File: src/rtl/ling_mp_seq.sv
// Multi-precision add sequencer: streams 64-bit word pairs through an external
// Ling adder, chains the carry between words and registers each sum word.
module ling_mp_seq #(
  parameter int WIDTH     = 64,
  parameter int MAX_WORDS = 16
) (
  input  logic                         clk,
  input  logic                         rst_n,
  input  logic                         in_valid,
  output logic                         in_ready,
  input  logic [WIDTH-1:0]             in_a,
  input  logic [WIDTH-1:0]             in_b,
  input  logic                         in_first,
  input  logic                         in_last,
  input  logic                         in_cin,
  output logic [WIDTH-1:0]             add_a,
  output logic [WIDTH-1:0]             add_b,
  output logic                         add_cin,
  output logic                         add_en,
  input  logic [WIDTH-1:0]             add_s,
  input  logic                         add_cout,
  output logic                         out_valid,
  input  logic                         out_ready,
  output logic [WIDTH-1:0]             out_sum,
  output logic [$clog2(MAX_WORDS)-1:0] out_idx,
  output logic                         out_last,
  output logic                         out_cout,
  output logic                         out_zero,
  output logic                         err
);

  localparam int IW = $clog2(MAX_WORDS);

  typedef enum logic {IDLE, BUSY} state_t;

  state_t        state;
  logic          carry_q;
  logic [IW-1:0] idx_q;
  logic          zero_q;

  logic accept;
  logic restart;
  logic sum_zero;
  logic zero_next;
  logic overflow;
  logic word_last;
  logic proto_err;

  assign add_a    = in_a;
  assign add_b    = in_b;
  assign add_en   = 1'b1;
  assign in_ready = !out_valid || out_ready;

  // A word restarts the operand when we are idle or it claims to be first;
  // either way the carry comes from in_cin rather than the chained carry.
  always_comb begin
    accept    = in_valid && in_ready;
    restart   = (state == IDLE) || in_first;
    add_cin   = restart ? in_cin : carry_q;
    sum_zero  = (add_s == '0);
    zero_next = restart ? sum_zero : (zero_q & sum_zero);
    overflow  = !restart && (idx_q == IW'(MAX_WORDS - 1)) && !in_last;
    word_last = in_last || overflow;
    proto_err = (state == IDLE && !in_first) || (state == BUSY && in_first);
  end

  always_ff @(posedge clk or negedge rst_n) begin
    if (!rst_n) begin
      state     <= IDLE;
      carry_q   <= 1'b0;
      idx_q     <= '0;
      zero_q    <= 1'b1;
      out_valid <= 1'b0;
      out_sum   <= '0;
      out_idx   <= '0;
      out_last  <= 1'b0;
      out_cout  <= 1'b0;
      out_zero  <= 1'b0;
      err       <= 1'b0;
    end else if (accept) begin
      out_valid <= 1'b1;
      out_sum   <= add_s;
      out_last  <= word_last;
      out_idx   <= restart ? '0 : idx_q;
      idx_q     <= restart ? IW'(1) : idx_q + IW'(1);
      zero_q    <= zero_next;
      if (proto_err || overflow)
        err <= 1'b1;
      // The carry chain is broken at every operand boundary, forced or not.
      if (word_last) begin
        out_cout <= add_cout;
        out_zero <= zero_next;
        carry_q  <= 1'b0;
        state    <= IDLE;
      end else begin
        out_cout <= 1'b0;
        out_zero <= 1'b0;
        carry_q  <= add_cout;
        state    <= BUSY;
      end
    end else if (out_ready) begin
      out_valid <= 1'b0;
    end
  end

endmodule

File: config.mk
export PLATFORM = ihp-sg13g2
export DESIGN_NAME = ling_mp_seq
export DESIGN_NICKNAME = d
export VERILOG_FILES = /design/src/rtl/ling_mp_seq.sv
export SDC_FILE = /design/constraint.sdc
export NUM_CORES = 1
export LEC_CHECK = 0
export BUFFER_PORTS_ARGS = -buffer_cell sg13g2_buf_4
export CORE_MARGIN = 24
export CORE_UTILIZATION = 42
export CTS_CLUSTER_SIZE = 8
export DETAILED_ROUTE_END_ITERATION = 12
export GPL_ROUTABILITY_DRIVEN = 1
export PLACE_DENSITY_LB_ADDON = 0.2
export SLEW_MARGIN = 0
export SYNTH_ARGS = -nofsm -noshare
export SYNTH_HDL_FRONTEND = slang
export SYNTH_SLANG_ARGS = --single-unit
export TNS_END_PERCENT = 100
File: constraint.sdc
create_clock -name clk -period 1.6 [get_ports clk]
set_input_delay 0.16 -clock clk [delete_from_list [all_inputs] [get_ports clk]]
set_output_delay 0.16 -clock clk [all_outputs]
set_load 0.02 [all_outputs]
== Word level (Yosys, flattened, before mapping) ==
Index checks and enable logic that the tools add are counted.
Storage, ports and cells
  register bits: 80
  word-level logic and storage cells: 42
  output and inout bits: 204
Cells by class
  add/sub/neg operators: 1
  reduce and logical (&&, ||, !) cells: 17
  eq/ne operators: 1
  bitwise operators: 2
  mux-type cells: 10
Operators with widths (number)
  $logic_not 64->1: 1
  $mux 1: 8
  $mux 4: 2
  $logic_and 1x1->1: 5
  $logic_or 1x1->1: 5
  $add 4x1->4 const B: 1
  $eq 4x4->1 const B: 1
  $logic_not 1->1: 4
  $reduce_and 2->1: 1
  $reduce_bool 2->1: 1
  $and 1x1->1: 1
  $not 1->1: 1

== Logic depth before layout (Yosys ltp) ==
Gate-level depths: netlist (run 1).
  depth after elaboration: 7
  depth in mapped cells: 6
  mapped depth without buffers: 5

== Worst setup path after synthesis (run 1) ==
Ideal clock, no wire load.
  path type: register -> register
  from: register out_valid
  to: register out_sum[49]
  data required time: 1.477 ns
  cell stages (with the launch flop): 6
  arrival: 0.840 ns
  slack: 0.637 ns
  clock period less this slack: 0.963 ns
  setup time: 0.123 ns
  path through: dfrbpq_1 > nand2b_2 > nand2_2 > buf_8 > buf_4 > mux2_2
On the way
  word-level cells in the longest chain between the ends: 3
Ends and longest elaborated chain
  start, declared: RTL line 22  | output logic out_valid,
  start signal, assigned: RTL line 73  | out_valid <= 1'b0;
  start signal, assigned: RTL line 81  | out_valid <= 1'b1;
  start signal, assigned: RTL line 102  | out_valid <= 1'b0;
  $logic_not 1->1: RTL line 52  | assign in_ready = !out_valid || out_ready;
  $logic_or 1x1->1: RTL line 52
  named net in_ready: RTL line 10  | output logic in_ready,
  $logic_and 1x1->1: RTL line 57  | accept = in_valid && in_ready;
  end signal, assigned: RTL line 82  | out_sum <= add_s;
  end, declared: RTL line 24  | output logic [WIDTH-1:0] out_sum,
The timed path passes the listed nets, and every way through them passes these cells.
A chain may end at the register's enable or synchronous reset.

== Worst setup path after layout (run 1) ==
  from: input port add_s[30]
  to: register zero_q
On the way
  word-level cells in the longest chain between the ends: 3
Ends and longest elaborated chain
  start, declared: RTL line 20  | input logic [WIDTH-1:0] add_s,
  $logic_not 64->1 (*): RTL line 60  | sum_zero = (add_s == '0);
  $and 1x1->1: RTL line 61  | zero_next = restart ? sum_zero : (zero_q & sum_zero);
  $mux 1 (*): RTL line 61
  end signal, assigned: RTL line 86  | zero_q <= zero_next;
  end, declared: RTL line 39  | logic zero_q;
Mark *: on every way between the ends. The rest lies on a longest branch, timed or not.

==> results.cfg, run 1 <==
[pwr]
total_power_mw = 5.32
power_leakage_nw = 524
p_per_area_nw_per_um2 = 580
irDropWorstVdd_mv = 6.14

[synthesis]
synth.avg_cell_area_um2 = 19.5
ys_warn_count = 1
synth_compound_area_share_pct = 3.57
synth_comb_area_leader = multiplexers
synth-simple-area-share_pct = 7.79
synth.distinct_cells = 26
synthXorXnorAreaFrac_pct = 0
ys.flop_type = dfrbpq_1
synthesis.nets = 559
synthMuxAreaShare_pct = 16.8
ys_seq_area_share_pct = 55.9
synthCells = 359
ys_ff_latch = 80
syn_area_um2 = 7010

[routing]
drt_first_pass_iters = 4
viasPerCell = 6.05
drtIter0Drc = 103
vias = 2685
drc = 0
ant_nets = 0
routed_wirelength_um = 17000
wl_per_cell_um = 38.3

[outcome]
violations = fanout limit
status = finished, violations left

[grt]
antenna_found_initial = 0
grt_pass1_wl_um = 23600
grtUsageTotal_pct = 7.13
grt_max_degree = 17
grt_pass1_vias = 2975
grt_overflow_total = 0

[job]
maxCapViolations = 0

[worst_hold_path]
hold_path_class = in2reg

[final_layout]
diodes = 0
drive_gt1_share_pct = 40.5
largest_register_ffs = 64
reg.largest.list = out_sum x64, idx_q x4, out_idx x4
layout.nets = 646
final_common_cell = buf_4
regMostFlops = out_sum
final_cell_mix = 147 x buf_4, 80 x dfrbpq_1, 64 x mux2_1, 31 x dlygate4sd3_1, 28 x buf_1
syn2layout_area_growth_pct = 30.7

[timing]
tns_ns = 0
drv_fanout = 1
worst_hold_slack_ns = 0.0268
hold_violations = 0
tightest_slew_ns = 0.236
slew_headroom_pct = 90.6
fmax_ghz = 0.793
min_period_over_period_pct = 78.8
rsz0062_at_grt = false
fin_skew_ns = 0.00498
drv_slew = 0
post-route-min-period_ns = 1.26
setup_viol = 0

[die]
io_pins = 404
core_area_um2 = 16100
die_area_um2 = 31400
rows = 33
die_h_um = 177
dieWidth_um = 177
initial_utilization_pct = 43.6
tapCellCount = 0

[critical_path]
worstPathArrival_ns = 1.47
crit_path_start_kind = primary input
worstPathMaxFanout = 2
crit_type = in2reg
end_kind = flop
crit_required_ns = 1.81

[place]
hpwl_um = 14200
place.gp.congestion = 0.586
io_buffers = 146

[clocking]
post-cts-setup-buffers = 0
root_buffer = buf_4
cts_buffers = 17
cts_tree = built
cts.sinks = 80
clock_path_buffers = 2
htreeDepth = 4
clk_pin_slew_ns = 0.03
cts_hold_buf = 2
cts_resized = 0
clock_latency_ns = 0.33
==> critical path: stages <==
cell and delay, ns:
dlygate4sd3_1 0.37, buf_4 0.08, nor4_1 0.19, nand4_1 0.25, nor4_2 0.20, a21oi_2 0.09, a21o_1 0.11
==> final timing paths <==
| check | start | to | slack [ns] | cells past startpoint |
|---|---|---|---|---|
| max in group asynchronous | rst_n | out_sum[60] | 0.66 | 4 |
| worst min-delay path | add_s[44] | out_sum[44] | 0.03 | 2 |
| worst max-delay path | add_s[30] | zero_q | 0.34 | 7 |
| worst max register to register | out_valid | out_sum[38] | 0.47 | 5 |
| worst min register to register | err | err | 0.28 | 1 |
| min in group asynchronous | rst_n | out_sum[39] | 0.40 | 2 |
==> cells in the mapped netlist (3+ instances only) <==
cell      instances  share of area, %
a21o_1            4              0.72
a21oi_1           7              0.91
buf_1           129                13
buf_4             6               1.2
dfrbpq_1         80                56
inv_1             4              0.31
mux2_1           64                17
nand2_1          10               1.0
nand3_1           3              0.39
nand4_1           4              0.62
nor2_1            4              0.41
nor4_1            7               1.1
nor4_2           10               3.1
o21ai_1          11               1.4
==> metal layers <==
| layer | wire length [um] | GRT usage (%) | vias to the layer above |
|---|---|---|---|
| Metal5 | 0 | 0 | - |
| Metal4 | 517 | 0.835 | 0 |
| Metal3 | 8080 | 12.2 | 66 |
| Metal2 | 8410 | 15.9 | 1281 |
| Metal1 | - | - | 1338 |
==> layout make-up <==
type                       instances  area (um2)
inverter                           4        21.8
timing repair buffer             207        2850
fill                             799        6940
clock buffer                      17         392
tie                                1        7.26
sequential                        80        3920
multi-input combinational        135        1980
==> power by group <==
| group | switching (mW) | internal, mW |
|---|---|---|
| sequential | 0.118 | 3.01 |
| clock | 0.492 | 0.752 |
| combinational | 0.407 | 0.534 |
| total | 1.02 | 4.30 |
==> logic make-up after synthesis <==
family	Yosys count
compound gates	25
buf+inv	143
flops	80
mux	65
other cells	1
simple gates	45
==> per-stage QoR <==
stage / utilization, % / cells / setup slack (ns) / cell area (um2)
after floorplan: - / 359 / 0.637 / 7010
after global placement: 51.3 / 396 / 0.416 / 8270
after detailed placement: 51.3 / 396 / 0.384 / 8270
after CTS: 54.0 / 415 / 0.378 / 8690
after global routing: 56.9 / 444 / 0.311 / 9160
final: 56.9 / 444 / 0.339 / 9160
Power figures use the tool's default switching activity.
==> run 2: changes to the inputs <==
Settings changed: CORE_UTILIZATION 42 to 39.
Clock period 1.6 ns to 1.3 ns, I/O delays scaled along.
==> run 2 against run 1 <==
- setup slack got worse by 0.20 ns
- critical path type is now reg2out
- critical endpoint is now add_cin
- the run still ends with fanout limit unresolved
- first-iteration DRC count rose by 38%
- final cell count rose by 8.6%
==> results.cfg, run 2 (synthesis results as in run 1) <==
[critical_path]
cpPeakStageDelay_ns = 0.22
worstPathArrival_ns = 1.03
crit_start = state
r2r-start = out_valid
crit_required_ns = 1.17
crit_slowest_cell = nor2b_2
crit_path_start_kind = flop
end_kind = output port
worstPathMaxFanout = 7
crit_type = reg2out
path_cells = nor2b_2 > mux2_1 > buf_4

[pwr]
switching_power_mw = 1.28
power_leakage_nw = 571
clock_power_share_pct = 23.3
p_int_mw = 5.37
p_per_area_nw_per_um2 = 674
p_sw_share_pct = 19.3
seq_power_share_pct = 57.8
combPwrFrac_pct = 18.8
irDropWorstVdd_mv = 5.79

[die]
die_h_um = 182
rows = 34
initial_utilization_pct = 40.8
core_area_um2 = 17200
dieWidth_um = 182
io_pins = 404
die_area_um2 = 33200
tapCellCount = 0

[timing]
timing.final.ws_setup_ns = 0.135
drv_fanout = 1
min_period_over_period_pct = 89.6
rsz0062_at_grt = false
slew_headroom_pct = 89.7
hold_violations = 0
tns_ns = 0
setup_viol = 0
drv_slew = 0
fin_skew_ns = 0.00327
post-route-min-period_ns = 1.16
tightest_slew_ns = 0.258
fmax_ghz = 0.859

[final_layout]
regMostFlops = out_sum
final_cell_mix = 150 x buf_4, 80 x dfrbpq_1, 67 x dlygate4sd3_1, 64 x mux2_1, 21 x buf_8
syn2layout_area_growth_pct = 40.8
layout.nets = 684
fin_area_um2 = 9870
post-route-util_pct = 57.4
reg.largest.list = out_sum x64, idx_q x4, out_idx x4
diodes = 0
drive_gt1_share_pct = 39.4
final_common_cell = buf_4
largest_register_ffs = 64

[clocking]
clock_path_buffers = 2
post-cts-setup-buffers = 0
clk_pin_slew_ns = 0.03
clock_latency_ns = 0.33
cts_buffers = 17
htreeDepth = 4
cts.sinks = 80
root_buffer = buf_4
cts_tree = built
cts_resized = 0

[job]
maxCapViolations = 0

[routing]
drtIter0Drc = 142
vias = 2871
wl_metal4_um = 810
wl_metal3_um = 8070
drt_first_pass_iters = 4
viasPerCell = 5.96
wl_per_cell_um = 36.0
routed_wirelength_um = 17300
topRoutingLayerUsed = Metal4
ant_nets = 0
drc = 0
metal2Wirelength_um = 8450

[grt]
grtUsageTotal_pct = 7.02
antenna_found_initial = 0
grt_pass1_vias = 3302
grt_max_degree = 17
grt_overflow_total = 0
grt_pass1_wl_um = 25400

[outcome]
status = finished, violations left
violations = fanout limit

[place]
place.gp.congestion = 0.583
place_ws_ns = 0.167
io_buffers = 146
placed_area_um2 = 8390
hpwl_um = 13500

[worst_hold_path]
min-delay-start = out_ready
hold_path_class = in2reg
run 2: area by class of cell:
type                    instances  area, um2
multi-input cells             135       1980
flip-flops and latches         80       3920
inverters                       4       21.8
fillers                       816       7340
clock buffers                  17        392
repair buffers                245       3560
tie cells                       1       7.26
run 2: per-stage QoR:
| stage | power (mW) | hold WS (ns) | instances |
|---|---|---|---|
| 4_1_cts | 6.72 | 0.00140 | 481 |
| 6_report | 6.65 | 0.0561 | 482 |
| 5_1_grt | 6.91 | 0.0371 | 482 |
| 3_3_place_gp | 5.01 | 0.260 | 398 |
| 3_5_place_dp | 5.02 | 0.260 | 398 |
| 2_1_floorplan | 4.55 | 0.227 | 359 |
run 2: worst paths after layout:
kind | end | slack (ns) | depth (start not counted)
worst max-delay path | add_cin | 0.14 | 3
worst max register to register | out_sum[45] | 0.25 | 5
worst min-delay path | out_valid | 0.06 | 3
max in group asynchronous | out_sum[44] | 0.49 | 4
worst min register to register | out_idx[2] | 0.28 | 2
min in group asynchronous | out_sum[10] | 0.37 | 2
run 2: timing repair:
action,in CTS,in global routing
hold buffers,66,1
endpoints found under the setup margin,0,0
endpoints found under the hold margin,67,1
run 2: worst max-delay path, delay by kind of cell, from the launching register on:
kind / cells / cell delay [ns]
buf+inv: 1 / 0.09
simple gates: 1 / 0.22
flops: 1 / 0.19
mux: 1 / 0.21
run 2: metal layers:
layer / up-vias / GRT usage, %
Metal1: 1410 / -
Metal2: 1350 / 15.7
Metal3: 111 / 11.7
Metal4: 0 / 1.22
Metal5: - / 0
run 2: power groups by stage:
stage               Sequential, mW  Combinational (mW)  Clock (mW)
floorplan                     4.01               0.538           0
global placement              3.88                1.14           0
detailed placement            3.88                1.14           0
CTS                           3.85                1.27        1.59
global route                  3.88                1.34        1.69
finish                        3.85                1.25        1.55
==> run 3: changes to the inputs <==
Settings changed: ABC_AREA from default to 1, CORE_UTILIZATION 39 to 40, REMOVE_ABC_BUFFERS from default to 1, TNS_END_PERCENT 100 to 1.
==> run 3 against run 2 <==
- the run still ends with fanout limit unresolved
- sequential power barely moved
- critical path depth rose by 2
- global-route usage rose by 6.1 points
- setup slack improved by 0.049 ns
- clock power barely moved
- synthesized area rose by 4.5%
- design area rose by 2.3%
==> results.cfg, run 3 <==
[synthesis]
ys_seq_area_share_pct = 53.5
synth.distinct_cells = 24
synth_top_area_share_pct = 53.5
ys.flop_type = dfrbpq_1
ys_ff_latch = 80
ys_warn_count = 1
synth.avg_cell_area_um2 = 16.3
syn_area_um2 = 7330
synthCells = 449
synth_top_area_cell = dfrbpq_1
ys_top_cells_by_area = dfrbpq_1 53%, buf_1 13%, mux2_1 9.4%
synth_commonest_cells = 129 x buf_1, 80 x dfrbpq_1, 54 x nand2_1, 38 x mux2_1, 34 x inv_1
synth_most_common_cell = buf_1

[clocking]
clk_pin_slew_ns = 0.03
cts_buffers = 17
post-cts-setup-buffers = 0
cts.sinks = 80
clock_path_buffers = 2
cts_tree = built
htreeDepth = 4
root_buffer = buf_4
clock_latency_ns = 0.33

[die]
tapCellCount = 0
core_area_um2 = 17800
rows = 35
die_h_um = 183
io_pins = 404
die_area_um2 = 33600
dieWidth_um = 183
initial_utilization_pct = 41.1

[routing]
ant_nets = 0
vias = 3240
routed_wirelength_um = 33500
drtIter0Drc = 118
drc = 0
drt_first_pass_iters = 4
wl_per_cell_um = 58.0
viasPerCell = 5.62

[final_layout]
fin_area_um2 = 10100
ff_latch_area_um2 = 3920
multi_input_area_um2 = 1960
diodes = 0
drive_gt1_share_pct = 33.4
layout.nets = 779
syn2layout_area_growth_pct = 37.8
reg.largest.list = out_sum x64, idx_q x4, out_idx x4
final_cell_mix = 150 x buf_4, 80 x dfrbpq_1, 66 x dlygate4sd3_1, 54 x nand2_1, 38 x mux2_1
num-fill-cells = 924
largest_register_ffs = 64
final_common_cell = buf_4
regMostFlops = out_sum

[place]
placed_area_um2 = 8630
hpwl_um = 29500
place.gp.congestion = 0.661
io_buffers = 146

[outcome]
violations = fanout limit
status = finished, violations left

[critical_path]
path_cells = inv_4 > nor2_2 > nor2_1 > a21oi_1 > buf_4
worstPathArrival_ns = 0.99
worstPathMaxFanout = 6
reg2regPathDepth = 8
crit_path_start_kind = flop
crit_required_ns = 1.17
cpPeakStageDelay_ns = 0.20
end_kind = output port
crit_type = reg2out
crit_slowest_cell = dfrbpq_1

[pwr]
irDropWorstVdd_mv = 6.40
p_per_area_nw_per_um2 = 665
total_power_mw = 6.71
power_leakage_nw = 585

[timing]
hold_violations = 0
min_period_over_period_pct = 85.8
setup_viol = 0
worst_hold_slack_ns = 0.0182
drv_fanout = 1
fmax_ghz = 0.896
drv_slew = 0
slew_headroom_pct = 91.9
tightest_slew_ns = 0.204
fin_skew_ns = 0.00352
rsz0062_at_grt = false
post-route-min-period_ns = 1.12

[grt]
grtUsageTotal_pct = 13.1
grt_max_degree = 17
antenna_found_initial = 0
grt_pass1_wl_um = 42300
grt_overflow_total = 0
grt_pass1_vias = 3730

[worst_hold_path]
min_path_cells = 4
hold_path_class = in2reg

[job]
maxCapViolations = 0
[run 3: cell types whose count changed in the layout (fill, tap and decap cells not counted), sizes merged, moves of 7 or more]
| cell | change |
|---|---|
| buf | +8 |
| nand3 | +7 |
| mux2 | -27 |
| inv | +33 |
| nor2 | +30 |
| nor4 | -17 |
| nand2 | +45 |
| o21ai | +19 |
[run 3: power by group]
group,switching (mW),internal (mW)
Combinational,0.566,0.721
Sequential,0.134,3.72
Clock,0.648,0.927
[run 3: worst paths after layout]
check,endpoint,startpoint,slack (ns)
worst max-delay path,add_cin,state,0.18
worst min-delay path,carry_q,in_last,0.02
worst max register to register,out_sum[8],out_valid,0.21
worst min register to register,idx_q[3],idx_q[3],0.29
max in group asynchronous,out_idx[2],rst_n,0.50
min in group asynchronous,out_sum[29],rst_n,0.38
[run 3: through the flow]
stage | setup TNS (ns) | setup WS, ns | std cells | utilization, %
after global routing | 0 | 0.0612 | 577 | 56.6
after CTS | 0 | 0.0760 | 577 | 56.6
after floorplan | -27.86 | -0.506 | 308 | -
after detailed placement | 0 | 0.0597 | 494 | 48.4
final | 0 | 0.184 | 577 | 56.6
after global placement | 0 | 0.311 | 493 | 48.3
[run 3: logic make-up (layout without fill, tap and decap cells)]
family,after synthesis,after routing,synth area share [%]
buffers and inverters,178,306,19.6
and+or+nand+nor,107,107,11.4
DFF,80,80,53.5
AOI/OAI and AO/OA,45,45,6.02
muxes,38,38,9.41
other,1,1,0.0990
[run 3: layout make-up]
cell class | count | share of cell area [%]
flip-flops and latches | 80 | 38.8
repair buffers | 252 | 35.7
multi-input cells | 190 | 19.5
clock buffers | 17 | 3.88
inverters | 37 | 2.08
tie cells | 1 | 0.0719
[run 3: worst max-delay path: cells and delay by family, from the launching register on]
family | cells | cell delay, ns
AOI/OAI and AO/OA | 1 | 0.10
buffers and inverters | 2 | 0.17
and+or+nand+nor | 2 | 0.19
DFF | 1 | 0.20
[run 3: what timing repair did]
item | in CTS | in global routing
hold buffers | 66 | 0
hold endpoints to repair | 68 | 0
setup endpoints to repair | 0 | 1
resized for setup | 0 | 1
[run 3: layer usage]
metal	wire, um	global-route usage [%]
Metal5	2700	3.81
Metal4	270	0.214
Metal3	18700	26.1
Metal2	11800	21.2
